This run uses the ASAP7 PDK with modified .lib files. The gates' delay, capacitance and power values were changed, so the results differ from those of the original ASAP7. The other PDK files (.lef, .gds, wire RC) are unchanged.

[src/rtl/clk_div_pkg.sv]
// Shared types and defaults for the multi-channel clock divider.
//   state_t    : per-channel FSM state encoding
//   DEF_CNT_W  : default width of count fields and counters
package clk_div_pkg;

  localparam int unsigned DEF_CNT_W = 32;

  typedef enum logic [1:0] {
    ST_IDLE = 2'd0,
    ST_WAIT = 2'd1,
    ST_LOW  = 2'd2,
    ST_HIGH = 2'd3
  } state_t;

endpackage

[src/rtl/clk_div_channel.sv]
// One programmable divider channel: shadow/active config, phase FSM, counter.
// Ports:
//   clk_i, rst_n             : clock, async active-low reset
//   start_i                  : launch pulse (honoured only when idle and enabled)
//   en_i                     : channel enable; low requests a graceful stop
//   cfg_we_i                 : shadow write strobe for this channel
//   cfg_high_i/low_i/wait_i  : phase lengths and start delay in clk_i cycles
//   clk_o                    : divided clock (flop output)
//   period_o                 : pulse on first cycle of each high phase
//   busy_o                   : channel not idle
module clk_div_channel
  import clk_div_pkg::*;
#(
  parameter int unsigned CNT_W = DEF_CNT_W
) (
  input  logic             clk_i,
  input  logic             rst_n,
  input  logic             start_i,
  input  logic             en_i,
  input  logic             cfg_we_i,
  input  logic [CNT_W-1:0] cfg_high_i,
  input  logic [CNT_W-1:0] cfg_low_i,
  input  logic [CNT_W-1:0] cfg_wait_i,
  output logic             clk_o,
  output logic             period_o,
  output logic             busy_o
);

  // A zero phase length would never terminate the compare, so it runs as one cycle.
  function automatic logic [CNT_W-1:0] sanitise(input logic [CNT_W-1:0] v);
    return (v == '0) ? CNT_W'(1) : v;
  endfunction

  state_t           r_state;
  logic [CNT_W-1:0] r_cnt;
  logic [CNT_W-1:0] r_sh_high, r_sh_low, r_sh_wait;
  logic [CNT_W-1:0] r_act_high, r_act_low, r_act_wait;
  logic             r_clk, r_period, r_busy;

  // Shadow values as seen by a reload in this cycle (same-cycle write bypass).
  logic [CNT_W-1:0] w_sh_high, w_sh_low, w_sh_wait;
  assign w_sh_high = cfg_we_i ? cfg_high_i : r_sh_high;
  assign w_sh_low  = cfg_we_i ? cfg_low_i  : r_sh_low;
  assign w_sh_wait = cfg_we_i ? cfg_wait_i : r_sh_wait;

  // Phase FSM; clk_o/period_o are registered decodes of the state being entered.
  always_ff @(posedge clk_i or negedge rst_n) begin
    if (!rst_n) begin
      r_state    <= ST_IDLE;
      r_cnt      <= '0;
      r_sh_high  <= CNT_W'(1);
      r_sh_low   <= CNT_W'(1);
      r_sh_wait  <= '0;
      r_act_high <= CNT_W'(1);
      r_act_low  <= CNT_W'(1);
      r_act_wait <= '0;
      r_clk      <= 1'b0;
      r_period   <= 1'b0;
      r_busy     <= 1'b0;
    end else begin
      r_period <= 1'b0;
      if (cfg_we_i) begin
        r_sh_high <= cfg_high_i;
        r_sh_low  <= cfg_low_i;
        r_sh_wait <= cfg_wait_i;
      end
      case (r_state)
        ST_IDLE: begin
          r_cnt <= '0;
          r_clk <= 1'b0;
          if (start_i && en_i) begin
            r_act_high <= sanitise(w_sh_high);
            r_act_low  <= sanitise(w_sh_low);
            r_act_wait <= w_sh_wait;
            r_busy     <= 1'b1;
            r_state    <= (w_sh_wait != '0) ? ST_WAIT : ST_LOW;
          end
        end
        ST_WAIT: begin
          if (!en_i) begin
            r_state <= ST_IDLE;
            r_busy  <= 1'b0;
            r_cnt   <= '0;
          end else if (r_cnt == r_act_wait - CNT_W'(1)) begin
            r_state <= ST_LOW;
            r_cnt   <= '0;
          end else begin
            r_cnt <= r_cnt + CNT_W'(1);
          end
        end
        ST_LOW: begin
          if (!en_i) begin
            r_state <= ST_IDLE;
            r_busy  <= 1'b0;
            r_cnt   <= '0;
          end else if (r_cnt == r_act_low - CNT_W'(1)) begin
            r_state  <= ST_HIGH;
            r_cnt    <= '0;
            r_clk    <= 1'b1;
            r_period <= 1'b1;
          end else begin
            r_cnt <= r_cnt + CNT_W'(1);
          end
        end
        ST_HIGH: begin
          // A stop request only takes effect once the high phase is complete.
          if (r_cnt == r_act_high - CNT_W'(1)) begin
            r_cnt <= '0;
            r_clk <= 1'b0;
            if (!en_i) begin
              r_state <= ST_IDLE;
              r_busy  <= 1'b0;
            end else begin
              r_state    <= ST_LOW;
              r_act_high <= sanitise(w_sh_high);
              r_act_low  <= sanitise(w_sh_low);
              r_act_wait <= w_sh_wait;
            end
          end else begin
            r_cnt <= r_cnt + CNT_W'(1);
          end
        end
        default: begin
          r_state <= ST_IDLE;
          r_busy  <= 1'b0;
          r_clk   <= 1'b0;
        end
      endcase
    end
  end

  assign clk_o    = r_clk;
  assign period_o = r_period;
  assign busy_o   = r_busy;

endmodule

[src/rtl/multi_clk_divider.sv]
// NUM_CH-channel programmable clock divider with common start.
// Ports:
//   clk_i, rst_n      : clock, async active-low reset
//   start_i           : launches every enabled idle channel
//   ch_en_i           : per-channel enable
//   cfg_we_i, cfg_ch_i: config write strobe and target channel
//   cfg_high_i/low_i/wait_i : config payload
//   clk_o, period_o, busy_o : per-channel outputs
module multi_clk_divider
  import clk_div_pkg::*;
#(
  parameter int unsigned NUM_CH = 4,
  parameter int unsigned CNT_W  = DEF_CNT_W,
  localparam int unsigned CH_W  = (NUM_CH > 1) ? $clog2(NUM_CH) : 1
) (
  input  logic              clk_i,
  input  logic              rst_n,
  input  logic              start_i,
  input  logic [NUM_CH-1:0] ch_en_i,
  input  logic              cfg_we_i,
  input  logic [CH_W-1:0]   cfg_ch_i,
  input  logic [CNT_W-1:0]  cfg_high_i,
  input  logic [CNT_W-1:0]  cfg_low_i,
  input  logic [CNT_W-1:0]  cfg_wait_i,
  output logic [NUM_CH-1:0] clk_o,
  output logic [NUM_CH-1:0] period_o,
  output logic [NUM_CH-1:0] busy_o
);

  logic [NUM_CH-1:0] w_ch_we;

  for (genvar c = 0; c < NUM_CH; c++) begin : g_ch
    // Out-of-range channel indices match no channel, so the write is dropped.
    assign w_ch_we[c] = cfg_we_i && (32'(cfg_ch_i) == 32'(c));

    clk_div_channel #(
      .CNT_W(CNT_W)
    ) u_ch (
      .clk_i      (clk_i),
      .rst_n      (rst_n),
      .start_i    (start_i),
      .en_i       (ch_en_i[c]),
      .cfg_we_i   (w_ch_we[c]),
      .cfg_high_i (cfg_high_i),
      .cfg_low_i  (cfg_low_i),
      .cfg_wait_i (cfg_wait_i),
      .clk_o      (clk_o[c]),
      .period_o   (period_o[c]),
      .busy_o     (busy_o[c])
    );
  end

endmodule

[config.mk]
export PLATFORM = asap7
export DESIGN_NAME = multi_clk_divider
export DESIGN_NICKNAME = d
export VERILOG_FILES = /design/src/rtl/clk_div_pkg.sv /design/src/rtl/clk_div_channel.sv /design/src/rtl/multi_clk_divider.sv
export SDC_FILE = /design/constraint.sdc
export NUM_CORES = 2
export LEC_CHECK = 0
export ABC_AREA = 1
export BUFFER_PORTS_ARGS = -buffer_cell BUFx2_ASAP7_75t_R
export CAP_MARGIN = 20
export CELL_PAD_IN_SITES_DETAIL_PLACEMENT = 1
export CELL_PAD_IN_SITES_GLOBAL_PLACEMENT = 1
export CORE_MARGIN = 1.5
export CORE_UTILIZATION = 42
export CORNER = TC
export DETAILED_ROUTE_END_ITERATION = 7
export PLACE_DENSITY = 0.7
export SYNTH_ARGS = -nofsm -noshare
export SYNTH_HDL_FRONTEND = slang
export SYNTH_HIERARCHICAL = 1
export SYNTH_MINIMUM_KEEP_SIZE = 0
export SYNTH_SLANG_ARGS = --single-unit
export TC_NLDM_LIB_FILES = /design/modified/asap7sc7p5t_AO_RVT_TT_nldm_211120.lib /design/modified/asap7sc7p5t_INVBUF_RVT_TT_nldm_220122.lib /design/modified/asap7sc7p5t_OA_RVT_TT_nldm_211120.lib /design/modified/asap7sc7p5t_SIMPLE_RVT_TT_nldm_211120.lib /design/modified/asap7sc7p5t_SEQ_RVT_TT_nldm_220123.lib
[constraint.sdc]
# times in ps, capacitances in fF
create_clock -name clk_i -period 630 [get_ports clk_i]
set_clock_uncertainty 15 [all_clocks]
set_input_delay 94.5 -clock clk_i [delete_from_list [all_inputs] [get_ports clk_i]]
set_output_delay 94.5 -clock clk_i [all_outputs]
set_load 1 [all_outputs]
[asap7_excerpts/config.mk]
# From asap7/config.mk (excerpt)
# The design's config.mk overrides what is set with ?=.
export DONT_USE_CELLS          = *x1p*_ASAP7* *xp*_ASAP7*
export DONT_USE_CELLS          += SDF* ICG*
export IO_PLACER_H             ?= M4
export IO_PLACER_V             ?= M5
export MIN_ROUTING_LAYER       ?= M2
export MIN_CLK_ROUTING_LAYER   ?= M4
export MAX_ROUTING_LAYER       ?= M7
[asap7_excerpts/tech.lef]
# From asap7/lef/asap7_tech_1x_201209.lef (excerpt)
LAYER M1
  TYPE ROUTING ;
  DIRECTION VERTICAL ;
  PITCH 0.036 ;
  WIDTH 0.018 ;
END M1
LAYER M2
  TYPE ROUTING ;
  DIRECTION HORIZONTAL ;
  WIDTH 0.018 ;
  PITCH 0.045 0.036 ;
END M2
LAYER M3
  TYPE ROUTING ;
  DIRECTION VERTICAL ;
  PITCH 0.036 ;
  WIDTH 0.018 ;
END M3
LAYER M4
  TYPE ROUTING ;
  DIRECTION HORIZONTAL ;
  PITCH 0.048 ;
  WIDTH 0.024 ;
END M4
LAYER M5
  TYPE ROUTING ;
  DIRECTION VERTICAL ;
  PITCH 0.048 ;
  WIDTH 0.024 ;
END M5
LAYER M6
  TYPE ROUTING ;
  DIRECTION HORIZONTAL ;
  PITCH 0.064 ;
  WIDTH 0.032 ;
END M6
LAYER M7
  TYPE ROUTING ;
  DIRECTION VERTICAL ;
  PITCH 0.064 ;
  WIDTH 0.032 ;
  TYPE ROUTING ;
  DIRECTION VERTICAL ;
END M7
# From asap7/lef/asap7sc7p5t_28_R_1x_220121a.lef (excerpt)
SITE asap7sc7p5t
  CLASS CORE ;
  SIZE 0.054 BY 0.270 ;
END asap7sc7p5t
[asap7_excerpts/setRC.tcl]
# From asap7/setRC.tcl (excerpt)
# kohm/um and fF/um, for estimates until the routed wires are extracted.
set_layer_rc -layer M2 -resistance 4.62311E-02 -capacitance 1.84542E-01
set_layer_rc -layer M3 -resistance 3.63251E-02 -capacitance 1.53955E-01
set_layer_rc -layer M4 -resistance 2.03083E-02 -capacitance 1.89434E-01
set_layer_rc -layer M5 -resistance 1.93005E-02 -capacitance 1.71593E-01
set_layer_rc -layer M6 -resistance 1.18619E-02 -capacitance 1.76146E-01
set_layer_rc -layer M7 -resistance 1.25311E-02 -capacitance 1.47030E-01
set_wire_rc -signal -resistance 3.23151E-02 -capacitance 1.73323E-01
set_wire_rc -clock -resistance 5.13971E-02 -capacitance 1.44549E-01
[asap7_excerpts/modified/cells.lib]
/* modified .lib: these are not the original PDK's values */
/* An excerpt, not the whole library; the values are the modified ones that the flow read. Cells:
   for some kinds of gate, the type with the most instances after synthesis. Some cells of the worst
   setup path after layout are included. Delay tables are given for some arcs of that path, cut to
   the rows and columns near its slews and loads. Of an arc's conditions, only those that set its
   delay on the path are kept. Further tables are examples, with their first few index points only.
   Units and nominal conditions, the same in each file, are given once. Everything else is left out.
   */
/* /design/modified/asap7sc7p5t_AO_RVT_TT_nldm_211120.lib (modified) */
library (asap7sc7p5t_AO_RVT_TT_nldm_211120) {
  delay_model : table_lookup;
  capacitive_load_unit (1,ff);
  leakage_power_unit : "1pW";
  time_unit : "1ps";
  voltage_unit : "1V";
  input_threshold_pct_fall : 50;
  input_threshold_pct_rise : 50;
  nom_voltage : 0.7;
  output_threshold_pct_fall : 50;
  output_threshold_pct_rise : 50;
  slew_lower_threshold_pct_fall : 10;
  slew_lower_threshold_pct_rise : 10;
  slew_upper_threshold_pct_fall : 90;
  slew_upper_threshold_pct_rise : 90;
  lu_table_template (delay_template_7x7_x1) {
    variable_1 : input_net_transition;
    variable_2 : total_output_net_capacitance;
  }
  cell (AO21x1_ASAP7_75t_R) {
    area : 0.08748;
    leakage_power () {
      value : 114.053;
    }
    pin (Y) {
      direction : output;
      function : "(A1 * A2) + (B)";
    }
    pin (A1) {
      direction : input;
      capacitance : 0.66723;
    }
    pin (A2) {
      direction : input;
      capacitance : 0.684024;
    }
    pin (B) {
      direction : input;
      capacitance : 0.684884;
    }
  }
  cell (AOI21x1_ASAP7_75t_R) {
    area : 0.11664;
    pin (Y) {
      direction : output;
      function : "(!A1 * !B) + (!A2 * !B)";
      timing () {
        related_pin : "A2";
        timing_sense : negative_unate;
        timing_type : combinational;
        cell_rise (delay_template_7x7_x1) {
          index_1 ("20, 40, 80");
          index_2 ("0.72, 1.44, 2.88");
          values ( \
            "15.1044, 18.3716, 24.4144", \
            "18.9137, 22.851, 29.7875", \
            "24.3128, 29.2284, 37.9276" \
          );
        }
      }
    }
    pin (A1) {
      direction : input;
      capacitance : 1.33502;
    }
    pin (A2) {
      direction : input;
      capacitance : 1.15595;
    }
    pin (B) {
      direction : input;
      capacitance : 1.36124;
    }
  }
}
/* /design/modified/asap7sc7p5t_INVBUF_RVT_TT_nldm_220122.lib (modified) */
library (asap7sc7p5t_INVBUF_RVT_TT_nldm_211120) {
  lu_table_template (delay_template_7x7_x1) {
    variable_1 : input_net_transition;
    variable_2 : total_output_net_capacitance;
  }
  cell (BUFx2_ASAP7_75t_R) {
    area : 0.0729;
    leakage_power () {
      value : 106.412;
    }
    pin (Y) {
      direction : output;
      function : "A";
    }
    pin (A) {
      direction : input;
      capacitance : 0.539622;
    }
  }
  cell (BUFx6f_ASAP7_75t_R) {
    area : 0.1458;
    pin (Y) {
      direction : output;
      function : "A";
      timing () {
        related_pin : "A";
        timing_sense : positive_unate;
        timing_type : combinational;
        cell_fall (delay_template_7x7_x1) {
          index_1 ("40, 80, 160");
          index_2 ("2.88, 5.76");
          values ( \
            "41.456, 44.9955", \
            "54.0793, 57.9322", \
            "71.1647, 75.4774" \
          );
        }
      }
    }
    pin (A) {
      direction : input;
      capacitance : 1.2149;
    }
  }
  cell (INVx1_ASAP7_75t_R) {
    area : 0.04374;
    leakage_power () {
      value : 36.8343;
    }
    pin (Y) {
      direction : output;
      function : "!A";
      timing () {
        related_pin : "A";
        timing_sense : negative_unate;
        timing_type : combinational;
        cell_rise (delay_template_7x7_x1) {
          index_1 ("5, 10");
          index_2 ("0.72, 1.44");
          values ( \
            "11.7422, 16.7301", \
            "14.7889, 19.747" \
          );
        }
      }
    }
    pin (A) {
      direction : input;
      capacitance : 0.576533;
    }
  }
}
/* /design/modified/asap7sc7p5t_OA_RVT_TT_nldm_211120.lib (modified) */
library (asap7sc7p5t_OA_RVT_TT_nldm_211120) {
  lu_table_template (delay_template_7x7_x1) {
    variable_1 : input_net_transition;
    variable_2 : total_output_net_capacitance;
  }
  power_lut_template (power_template_7x7_x1) {
    variable_1 : input_transition_time;
    variable_2 : total_output_net_capacitance;
  }
  cell (OAI21x1_ASAP7_75t_R) {
    area : 0.11664;
    leakage_power () {
      value : 106.465;
    }
    pin (Y) {
      direction : output;
      function : "(!A1 * !A2) + (!B)";
      timing () {
        related_pin : "B";
        timing_sense : negative_unate;
        timing_type : combinational;
        when : "(!A1 * A2)";
        cell_fall (delay_template_7x7_x1) {
          index_1 ("20, 40");
          index_2 ("0.72, 1.44, 2.88");
          values ( \
            "12.7905, 15.4565, 19.9542", \
            "16.4579, 20.0268, 25.8144" \
          );
        }
      }
      internal_power () {
        related_pin : "B";
        when : "(!A1 * A2)";
        rise_power (power_template_7x7_x1) {
          index_1 ("5, 10, 20");
          index_2 ("0.72, 1.44, 2.88");
          values ( \
            "0.234611, 0.237131, 0.24118", \
            "0.227777, 0.232341, 0.234", \
            "0.224808, 0.226141, 0.231403" \
          );
        }
      }
    }
    pin (A1) {
      direction : input;
      capacitance : 1.49062;
    }
    pin (A2) {
      direction : input;
      capacitance : 1.27635;
    }
    pin (B) {
      direction : input;
      capacitance : 1.67592;
    }
  }
}
/* /design/modified/asap7sc7p5t_SIMPLE_RVT_TT_nldm_211120.lib (modified) */
library (asap7sc7p5t_SIMPLE_RVT_TT_nldm_211120) {
  lu_table_template (delay_template_7x7_x1) {
    variable_1 : input_net_transition;
    variable_2 : total_output_net_capacitance;
  }
  power_lut_template (power_template_7x7_x1) {
    variable_1 : input_transition_time;
    variable_2 : total_output_net_capacitance;
  }
  cell (AND2x2_ASAP7_75t_R) {
    area : 0.08748;
    leakage_power () {
      value : 158.773;
    }
    pin (Y) {
      direction : output;
      function : "(A * B)";
      timing () {
        related_pin : "B";
        timing_sense : positive_unate;
        timing_type : combinational;
        cell_fall (delay_template_7x7_x1) {
          index_1 ("40, 80, 160");
          index_2 ("1.44, 2.88, 5.76");
          values ( \
            "44.0906, 48.6648, 56.234", \
            "57.1022, 61.9752, 69.9815", \
            "75.3676, 80.8157, 89.4105" \
          );
        }
      }
    }
    pin (A) {
      direction : input;
      capacitance : 0.449493;
    }
    pin (B) {
      direction : input;
      capacitance : 0.489479;
    }
  }
  cell (NAND2x1_ASAP7_75t_R) {
    area : 0.08748;
    leakage_power () {
      value : 72.9884;
    }
    pin (Y) {
      direction : output;
      function : "(!A) + (!B)";
    }
    pin (A) {
      direction : input;
      capacitance : 0.901067;
    }
    pin (B) {
      direction : input;
      capacitance : 0.901201;
    }
  }
  cell (NAND2x2_ASAP7_75t_R) {
    area : 0.1458;
    pin (Y) {
      direction : output;
      function : "(!A) + (!B)";
      timing () {
        related_pin : "B";
        timing_sense : negative_unate;
        timing_type : combinational;
        cell_rise (delay_template_7x7_x1) {
          index_1 ("5, 10, 20");
          index_2 ("1.44, 2.88, 5.76");
          values ( \
            "13.6935, 18.62, 28.1302", \
            "16.472, 21.3531, 30.7558", \
            "21.5213, 27.0709, 36.4822" \
          );
        }
      }
    }
    pin (A) {
      direction : input;
      capacitance : 1.74907;
    }
    pin (B) {
      direction : input;
      capacitance : 1.85596;
    }
  }
  cell (NOR2x1_ASAP7_75t_R) {
    area : 0.08748;
    leakage_power () {
      value : 82.8834;
    }
    pin (Y) {
      direction : output;
      function : "(!A * !B)";
      internal_power () {
        related_pin : "B";
        rise_power (power_template_7x7_x1) {
          index_1 ("5, 10");
          index_2 ("0.72, 1.44, 2.88");
          values ( \
            "0.173342, 0.176739, 0.17918", \
            "0.167846, 0.173073, 0.174523" \
          );
        }
      }
    }
    pin (A) {
      direction : input;
      capacitance : 1.16158;
    }
    pin (B) {
      direction : input;
      capacitance : 1.17993;
    }
  }
  cell (NOR2x2_ASAP7_75t_R) {
    area : 0.1458;
    pin (Y) {
      direction : output;
      function : "(!A * !B)";
      timing () {
        related_pin : "A";
        timing_sense : negative_unate;
        timing_type : combinational;
        cell_fall (delay_template_7x7_x1) {
          index_1 ("5, 10, 20");
          index_2 ("1.44, 2.88, 5.76");
          values ( \
            "12.1803, 15.6312, 22.2721", \
            "14.5223, 17.9392, 24.6366", \
            "18.8852, 22.8321, 29.5589" \
          );
        }
      }
    }
    pin (A) {
      direction : input;
      capacitance : 2.23972;
    }
    pin (B) {
      direction : input;
      capacitance : 2.37896;
    }
  }
  cell (OR2x2_ASAP7_75t_R) {
    area : 0.08748;
    pin (Y) {
      direction : output;
      function : "(A) + (B)";
      timing () {
        related_pin : "B";
        timing_sense : positive_unate;
        timing_type : combinational;
        cell_rise (delay_template_7x7_x1) {
          index_1 ("40, 80");
          index_2 ("2.88, 5.76");
          values ( \
            "31.3055, 37.3074", \
            "38.9118, 44.9722" \
          );
        }
      }
    }
    pin (A) {
      direction : input;
      capacitance : 0.46618;
    }
    pin (B) {
      direction : input;
      capacitance : 0.479103;
    }
  }
  cell (OR3x1_ASAP7_75t_R) {
    area : 0.08748;
    leakage_power () {
      value : 74.0899;
    }
    pin (Y) {
      direction : output;
      function : "(A) + (B) + (C)";
    }
    pin (A) {
      direction : input;
      capacitance : 0.544188;
    }
    pin (B) {
      direction : input;
      capacitance : 0.508817;
    }
    pin (C) {
      direction : input;
      capacitance : 0.50908;
    }
  }
  cell (TIEHIx1_ASAP7_75t_R) {
    area : 0.04374;
    leakage_power () {
      value : 0.491026;
    }
    pin (H) {
      direction : output;
      function : "1";
    }
  }
  cell (XOR2x2_ASAP7_75t_R) {
    area : 0.16038;
    leakage_power () {
      value : 189.043;
    }
    pin (Y) {
      direction : output;
      function : "(A * !B) + (!A * B)";
      timing () {
        related_pin : "A";
        timing_sense : positive_unate;
        timing_type : combinational;
        when : "!B";
        cell_fall (delay_template_7x7_x1) {
          index_1 ("10, 20");
          index_2 ("1.44, 2.88, 5.76");
          values ( \
            "36.66, 41.4796, 49.3401", \
            "40.9147, 45.7195, 53.5817" \
          );
        }
      }
    }
    pin (A) {
      direction : input;
      capacitance : 0.966879;
    }
    pin (B) {
      direction : input;
      capacitance : 1.02063;
    }
  }
}
/* /design/modified/asap7sc7p5t_SEQ_RVT_TT_nldm_220123.lib (modified) */
library (asap7sc7p5t_SEQ_RVT_TT_nldm_220123) {
  lu_table_template (delay_template_7x7) {
    variable_1 : input_net_transition;
    variable_2 : total_output_net_capacitance;
  }
  power_lut_template (passive_power_template_7x1) {
    variable_1 : input_transition_time;
  }
  cell (DFFASRHQNx1_ASAP7_75t_R) {
    area : 0.37908;
    leakage_power () {
      value : 279.898;
    }
    pin (QN) {
      direction : output;
      function : "IQN";
      timing () {
        related_pin : "CLK";
        timing_sense : non_unate;
        timing_type : rising_edge;
        cell_fall (delay_template_7x7) {
          index_1 ("20, 40");
          index_2 ("2.88, 5.76");
          values ( \
            "96.8903, 114.889", \
            "104.485, 122.489" \
          );
        }
      }
    }
    pin (CLK) {
      direction : input;
      capacitance : 0.486044;
      internal_power () {
        when : "(!D * !RESETN * !SETN * !QN)";
        rise_power (passive_power_template_7x1) {
          index_1 ("5, 10, 20");
          values ( \
            "0.256333, 0.253544, 0.248859" \
          );
        }
      }
    }
    pin (D) {
      direction : input;
      capacitance : 0.589763;
    }
    pin (RESETN) {
      direction : input;
      capacitance : 0.776779;
    }
    pin (SETN) {
      direction : input;
      capacitance : 1.13342;
    }
    ff (IQN,IQNN) {
      clear : "!SETN";
      clocked_on : "CLK";
      next_state : "!D";
      preset : "!RESETN";
    }
  }
}
The following results are with the modified .lib, not the original.
; Word-level counts from Yosys, hierarchy flattened
; Cells that the tools add are included.
[op_classes]
add_sub_neg = 16
eq_ne = 55
n_mux = 172
n_reduce_logical = 53
[ops]
columns = operator, count
row1 = $mux 32, 76
row2 = $pmux 32 s2, 12
row3 = $pmux 32 s4, 4
row4 = $eq 32x32->1, 12
row5 = $sub 32x1->32 const B, 12
row6 = $logic_not 32->1, 8
row7 = $add 32x1->32 const B, 4
row8 = $reduce_bool 32->1, 4
row9 = $mux 2, 32
row10 = $reduce_and 4->1, 12
row11 = $mux 1, 36
row12 = $pmux 2 s4, 4
row13 = $ne 2x1->1 const B, 12
row14 = $ne 3x2->1 const B, 8
row15 = $pmux 1 s3, 8
row16 = $eq 2x2->1 const B, 10
row17 = $ne 2x2->1 const B, 8
row18 = $reduce_bool 3->1, 4
row19 = $eq 2x1->1 const B, 5
row20 = $logic_not 2->1, 5
row21 = $logic_and 1x1->1, 8
row22 = $reduce_and 2->1, 4
row23 = $reduce_bool 2->1, 4
row24 = $reduce_or 2->1, 4
[totals]
regBits = 916
input_bits = 106
word_cells = 340

; Logic depth before layout (Yosys ltp)
[logic_depth]
ltp_word = 8
depth_mapped = 18
ltp_nobuf = 15

; Hierarchy
; Netlist, hierarchy kept.
[by_module_without_submodules]
columns = mod, n_inst, cells_per_inst, area_each_um2, seq_area_each_um2
row1 = clk_div_channel (g_ch[1].u_ch ...), 2, 1698, 226.879, 86.809
row2 = clk_div_channel (g_ch[3].u_ch), 1, 1642, 221.631, 86.809
row3 = clk_div_channel (g_ch[0].u_ch), 1, 1620, 221.572, 86.809
row4 = multi_clk_divider, 1, 7, 0.758, 0.000

; Least setup slack after synthesis
; Ideal clock, no wire load.
[synth_path]
path_kind = register -> register
startpoint = reg g_ch[0].u_ch.r_act_high[1]
endpoint = reg g_ch[0].u_ch.r_act_high[14]
setup_ps = 36.9
arrival_time_ps = 609.2
required_ps = 578.1
setup_slack_ps = -31.1
path_stages_with_launch = 17
path_buffers = 5
period_less_slack_ps = 661.1
path_cell_list = DFFASRHQNx1 > INVx1 > OR3x1 > OR2x2 > OR4x1 > BUFx2 > XOR2x2 > OAI21x1 > OR3x1 > OR2x2 > OR4x1 > BUFx6f > AO21x1 > BUFx3 > BUFx12f > BUFx6f > OAI21x1
[synth_via]
elab_chain_cells = 4
[synth_rtl]
columns = item, line
row1 = "start, declared", clk_div_channel.sv:37  ; logic [CNT_W-1:0] r_act_high, r_act_low, r_act_wait;
row2 = "start signal, assigned", clk_div_channel.sv:72  ; r_act_high <= sanitise(w_sh_high);
row3 = "start signal, assigned", clk_div_channel.sv:115  ; r_act_high <= sanitise(w_sh_high);
row4 = $sub 32x1->32, clk_div_channel.sv:107  ; if (r_cnt == r_act_high - CNT_W'(1)) begin
row5 = $eq 32x32->1, clk_div_channel.sv:107
row6 = $ne 2x1->1 (no line), n/a
row7 = $reduce_and 4->1 (no line), n/a
; Every way passes these cells.
; A chain may end at the register's enable or synchronous reset.

; Final worst setup path
[layout_path]
startpoint = reg g_ch[0].u_ch.r_act_high[1]
endpoint = reg g_ch[0].u_ch.r_cnt[6]
[layout_via]
elab_chain_cells = 4
[layout_rtl]
columns = item, line
row1 = $sub 32x1->32, clk_div_channel.sv:107
row2 = $eq 32x32->1, clk_div_channel.sv:107
row3 = $mux 32, clk_div_channel.sv:107
row4 = $pmux 32 s4, clk_div_channel.sv:67  ; case (r_state)
row5 = "end signal, assigned", clk_div_channel.sv:88  ; r_cnt <= r_cnt + CNT_W'(1);
row6 = "end signal, assigned", clk_div_channel.sv:102  ; r_cnt <= r_cnt + CNT_W'(1);
row7 = "end signal, assigned", clk_div_channel.sv:120  ; r_cnt <= r_cnt + CNT_W'(1);
row8 = "end, declared", clk_div_channel.sv:35  ; logic [CNT_W-1:0] r_cnt;
; Every way passes these cells.

; Cells and area after synthesis, for the excerpt's cell types
[synth_cell_usage]
columns = cell, count, total_area_um2
row1 = INVx1, 976, 42.690
row2 = DFFASRHQNx1, 916, 347.237
row3 = OAI21x1, 802, 93.545
row4 = NOR2x1, 547, 47.852
row5 = OR3x1, 498, 43.565
row6 = AO21x1, 461, 40.328
row7 = NAND2x1, 385, 33.680
row8 = AOI21x1, 328, 38.258
row9 = XOR2x2, 291, 46.671
row10 = OR2x2, 252, 22.045
row11 = BUFx2, 213, 15.528
row12 = AND2x2, 93, 8.136
row13 = BUFx6f, 46, 6.707
row14 = NOR2x2, 23, 3.353
row15 = NAND2x2, 12, 1.750
row16 = TIEHIx1, 4, 0.175
row17 = types not in the excerpt (28), 818, 106.201
row18 = total, 6665, 897.720

; Cell delays on the worst setup path of the routed design
; Extracted parasitics: loads include the wires, and delays are computed at the effective capacitance, not at the whole load.
[layout_path_start]
path_kind = register -> register
launch_clock_arrival_ps = 158.5
[layout_path_arcs]
columns = cell, arc, edges, input_wire_delay_ps, input_slew_ps, fanout, load_cap_fF, arc_delay_ps, out_arrival_ps
row1 = DFFASRHQNx1, CLK to QN, rise to fall, 0.0, 26.0, 3, 3.02, 99.9, 258.4
row2 = NAND2x1, A to Y, fall to rise, 0.3, 52.9, 3, 2.31, 52.7, 311.5
row3 = OR2x2, B to Y, rise to rise, 0.2, 57.6, 5, 5.10, 39.0, 350.7
row4 = OR2x6, B to Y, rise to rise, 0.7, 27.7, 4, 5.95, 29.3, 380.7
row5 = NOR2x2, A to Y, rise to fall, 2.0, 16.5, 1, 1.05, 16.3, 399.1
row6 = XOR2x2, A to Y, fall to fall, 0.1, 15.1, 2, 2.89, 43.5, 442.6
row7 = AOI21x1, A2 to Y, fall to rise, 0.4, 23.3, 1, 1.92, 21.1, 464.1
row8 = OAI21x1, B to Y, rise to fall, 0.2, 39.4, 1, 0.60, 15.7, 480.0
row9 = OR3x1, C to Y, fall to fall, 0.0, 23.5, 1, 0.52, 30.2, 510.3
row10 = OR2x2, B to Y, fall to fall, 0.0, 10.3, 1, 0.81, 22.2, 532.5
row11 = OR4x1, A to Y, fall to fall, 0.0, 8.7, 3, 4.63, 47.8, 580.4
row12 = BUFx6f, A to Y, fall to fall, 1.8, 42.8, 2, 2.62, 42.0, 624.2
row13 = NAND2x2, B to Y, fall to rise, 0.2, 13.5, 2, 2.76, 22.8, 647.2
row14 = NAND2x2, B to Y, rise to fall, 0.3, 62.5, 1, 2.42, 28.8, 676.3
row15 = BUFx12f, A to Y, fall to fall, 0.2, 34.9, 28, 27.14, 48.6, 725.1
row16 = AND2x2, B to Y, fall to fall, 5.4, 40.6, 1, 0.81, 42.3, 772.8
[layout_path_end]
arrival_time_ps = 772.9
required_ps = 760.7
setup_slack_ps = -12.2

The following results are with the modified .lib, not the original.
==> impl_metrics.py <==
metrics = {
    "floorplanning": {
        "initial_core_util_pct": 42.4,
        "io_pins": 118,
        "die_x_um": 49.2,
        "die-area_um2": 2420,
        "die_h_um": 49.2,
        "core-area_um2": 2120,
        "num_rows": 170,
    },
    "worst_setup_path": {
        "slowest_delay_ps": 100,
        "cp-start-kind": "flop",
        "worstPathArrival_ps": 773,
        "worstPathRequired_ps": 761,
        "crit_path_end_kind": "flop",
        "r2r_cells": 15,
        "crit_fanout": 28,
        "reg2reg_from": "g_ch[0].u_ch/r_act_high[1]",
        "reg2reg_to": "g_ch[0].u_ch/r_cnt[6]",
        "r2r_slack_ps": -12,
        "slowest_stage": "DFFASRHQNx1",
        "critical_path_class": "flop to flop",
        "worstPathCellList": "NAND2x1 -> OR2x2 -> OR2x6 -> NOR2x2 -> XOR2x2 -> AOI21x1 -> OAI21x1 -> OR3x1 -> OR2x2 -> OR4x1 -> BUFx6f -> NAND2x2 -> NAND2x2 -> BUFx12f -> AND2x2",
        "cp-startpoint": "g_ch[0].u_ch/r_act_high[1]",
    },
    "global_routing": {
        "grt_first_pass_wirelength_mm": 39.0,
        "grt_pass1_vias": 61200,
        "grt.total_usage_pct": 13.2,
        "grt_max_degree": 72,
        "grt-ovfl-total": 0,
    },
    "timing": {
        "min_period_ps": 642,
        "finalHoldViolCount": 0,
        "rsz0062_at_grt": "yes",
        "tns_ps": -491,
        "setup_violations": 115,
        "slew_headroom_pct": 9.61,
        "tightest_slew_ps": 289,
        "whs_ps": 15.7,
        "fin_crit_sh_pct": 102,
        "clock.fmax_ghz": 1.56,
        "setup_ws_ps": -12.2,
        "finalMaxSlewViolations": 0,
    },
    "routing": {
        "firstDrtPassIters": 4,
        "drcViolationCount": 0,
        "wl_per_cell_um": 3.12,
        "num_vias": 68800,
        "wl_mm": 27.7,
        "viasPerCell": 7.75,
        "first_iter_violations": 1415,
        "final_antenna_net_count": 0,
    },
    "min_path": {
        "holdCritPathClass": "input port to flop",
        "hold_end": "g_ch[0].u_ch/r_sh_low[3]",
        "hold_depth": 3,
        "min_from": "cfg_low_i[3]",
    },
    "pwr": {
        "max-vdd-ir-drop_mv": 3.17,
        "p_leak_nw": 665,
        "p_int_w": 0.00507,
        "p_clk_share_pct": 17.3,
        "switching_share_pct": 46.8,
        "powerDensity_nw_per_um2": 8980,
        "switchingPower_w": 0.00447,
        "comb_power_share_pct": 55.8,
        "pwr-share-seq_pct": 26.9,
    },
    "logic_synthesis": {
        "yosys_warnings": 36,
        "yosysSeqAreaShare_pct": 38.7,
        "synth_area_um2": 898,
        "postSynth.asyncResetShare_pct": 100,
        "syn-instance-count": 6665,
        "ys_seq_elements": 916,
        "avgSynthCellArea_um2": 0.135,
        "ys.flop_type": "DFFASRHQNx1",
        "synth_cell_types": 44,
    },
    "cells_and_area": {
        "fin_util_pct": 50.2,
        "area_growth_pct": 18.5,
        "antennaDiodeCount": 0,
        "final_nets": 8519,
        "drive_above_1_share_pct": 26.8,
        "stdcell_count": 8880,
        "final_area_um2": 1060,
    },
    "clocking": {
        "cts_buffers": 52,
        "path_clk_slew_ps": 28,
        "ctsRootBufferMaster": "BUFx16f",
        "clock_path_buffers": 3,
        "cts_tree": "done",
        "numClockSinks": 916,
        "h-tree-depth": 2,
        "clk_latency_ps": 160,
    },
    "place": {
        "portBuffers": 117,
        "dp_cells": 8492,
        "dp_hpwl_mm": 20.8,
        "gp_congestion": 0.608,
        "placed_area_um2": 997,
    },
    "flow_run": {
        "drv_cap": 0,
    },
    "outcome": {
        "violations": "setup timing",
        "status": "complete, but fails checks",
    },
}
==> worst max-delay path: cells and delay by family, from the launching register on <==
kind | cells | cell delay [ps]
AOI/OAI and AO/OA | 2 | 37
DFF | 1 | 100
and+or+nand+nor | 10 | 332
xor gates and xnor gates | 1 | 43
buffers and inverters | 2 | 91
==> through the flow <==
stage / power [W] / setup WS, ps
6_report: 0.00955 / -12.2
3_3_place_gp: 0.00752 / -15.7
5_1_grt: 0.00986 / -23.1
2_1_floorplan: 0.00665 / -10.1
4_1_cts: 0.00930 / -9.24
3_5_place_dp: 0.00760 / -21.5
==> sequential cells by signal, indices dropped and copies added, names as in the netlist <==
signal                count
g_ch.u_ch/busy_o          4
g_ch.u_ch/r_act_high    128
g_ch.u_ch/r_act_low     128
g_ch.u_ch/r_sh_high     128
g_ch.u_ch/r_sh_low      128
g_ch.u_ch/period_o        4
g_ch.u_ch/r_cnt         128
g_ch.u_ch/r_act_wait    128
g_ch.u_ch/r_sh_wait     128
g_ch.u_ch/clk_o           4
g_ch.u_ch/r_state         8
==> repair_timing <==
action / CTS / global route
hold endpoints to repair: 677 / 0
gates resized for setup: 31 / 122
pin swaps: 9 / 44
cloned: 3 / 25
hold buffers: 221 / 0
setup buffers: 11 / 35
setup endpoints to repair: 280 / 493
==> synthesized netlist by cell type, drive strengths merged, types with 41 or more instances <==
| cell | n | area share, % |
|---|---|---|
| OR3 | 499 | 4.9 |
| NAND2 | 397 | 3.9 |
| AO21 | 461 | 4.5 |
| DFFASRHQN | 916 | 39 |
| NOR2 | 570 | 5.7 |
| OA21 | 69 | 0.78 |
| BUF | 352 | 4.1 |
| XOR2 | 293 | 5.2 |
| AND3 | 41 | 0.40 |
| INV | 987 | 4.8 |
| AND2 | 113 | 1.2 |
| XNOR2 | 184 | 3.3 |
| OR2 | 252 | 2.5 |
| OR4 | 195 | 2.2 |
| OAI21 | 802 | 10 |
| AOI21 | 328 | 4.3 |
==> kinds of logic (layout without fill, tap and decap cells) <==
group | Yosys count | count (layout) | share of synthesized area (%)
XOR/XNOR | 477 | 477 | 8.52
buffers and inverters | 1339 | 2215 | 8.90
AND/OR/NAND/NOR | 2161 | 2161 | 22.1
other | 4 | 916 | 0.0195
flip-flops | 916 | 916 | 38.7
AO/OA/AOI/OAI | 1768 | 1769 | 21.8
==> per-layer routing <==
layer / vias up / routed length (um) / part of all wire (%) / global-route usage [%]
M1: 24300 / - / - / -
M2: 40200 / 9760 / 35 / 29.8
M3: 3902 / 14400 / 52 / 28.7
M4: 370 / 2770 / 10 / 2.88
M5: 8 / 754 / 2.7 / 2.37
M6: 0 / 4 / 0.014 / 0
M7: - / 0 / 0 / 0
==> placed cells by master (no fill, tap or decap), drive strengths merged, types with 328 or more instances in the layout <==
cell type | synthesis | routed
AO21 | 461 | 462
AOI21 | 328 | 328
BUF | 352 | 1204
DFFASRHQN | 916 | 916
INV | 987 | 1005
NAND2 | 397 | 397
NOR2 | 570 | 570
OAI21 | 802 | 802
OR3 | 499 | 499
TIEHI | 4 | 916
==> worst max-delay path by stage <==
stage	endpoint	cells after the start
2_1_floorplan	g_ch[1].u_ch/r_act_high[10]	17
3_3_place_gp	g_ch[1].u_ch/r_act_low[30]	15
3_5_place_dp	g_ch[1].u_ch/r_act_low[30]	15
4_1_cts	g_ch[0].u_ch/r_cnt[6]	15
5_1_grt	g_ch[3].u_ch/r_act_wait[5]	14
6_report	g_ch[0].u_ch/r_cnt[6]	15
==> power groups by stage <==
stage	clock [W]	sequential [W]	combinational, W
floorplan	0	0.00252	0.00412
global placement	0	0.00261	0.00492
detailed placement	0	0.00261	0.00498
CTS	0.00166	0.00257	0.00507
global route	0.00171	0.00260	0.00555
finish	0.00165	0.00257	0.00532
==> final cells by class <==
class | instances | area [um^2]
clock inverters | 24 | 3.69
clock buffers | 71 | 28.1
tie cells | 916 | 40.1
flip-flops and latches | 916 | 347
repair buffers | 1133 | 117
fillers | 14100 | 1060
well taps | 426 | 12.4
multi-input cells | 4407 | 472
inverters | 987 | 43.6
No activity file was read; power rests on OpenSTA's default activity.
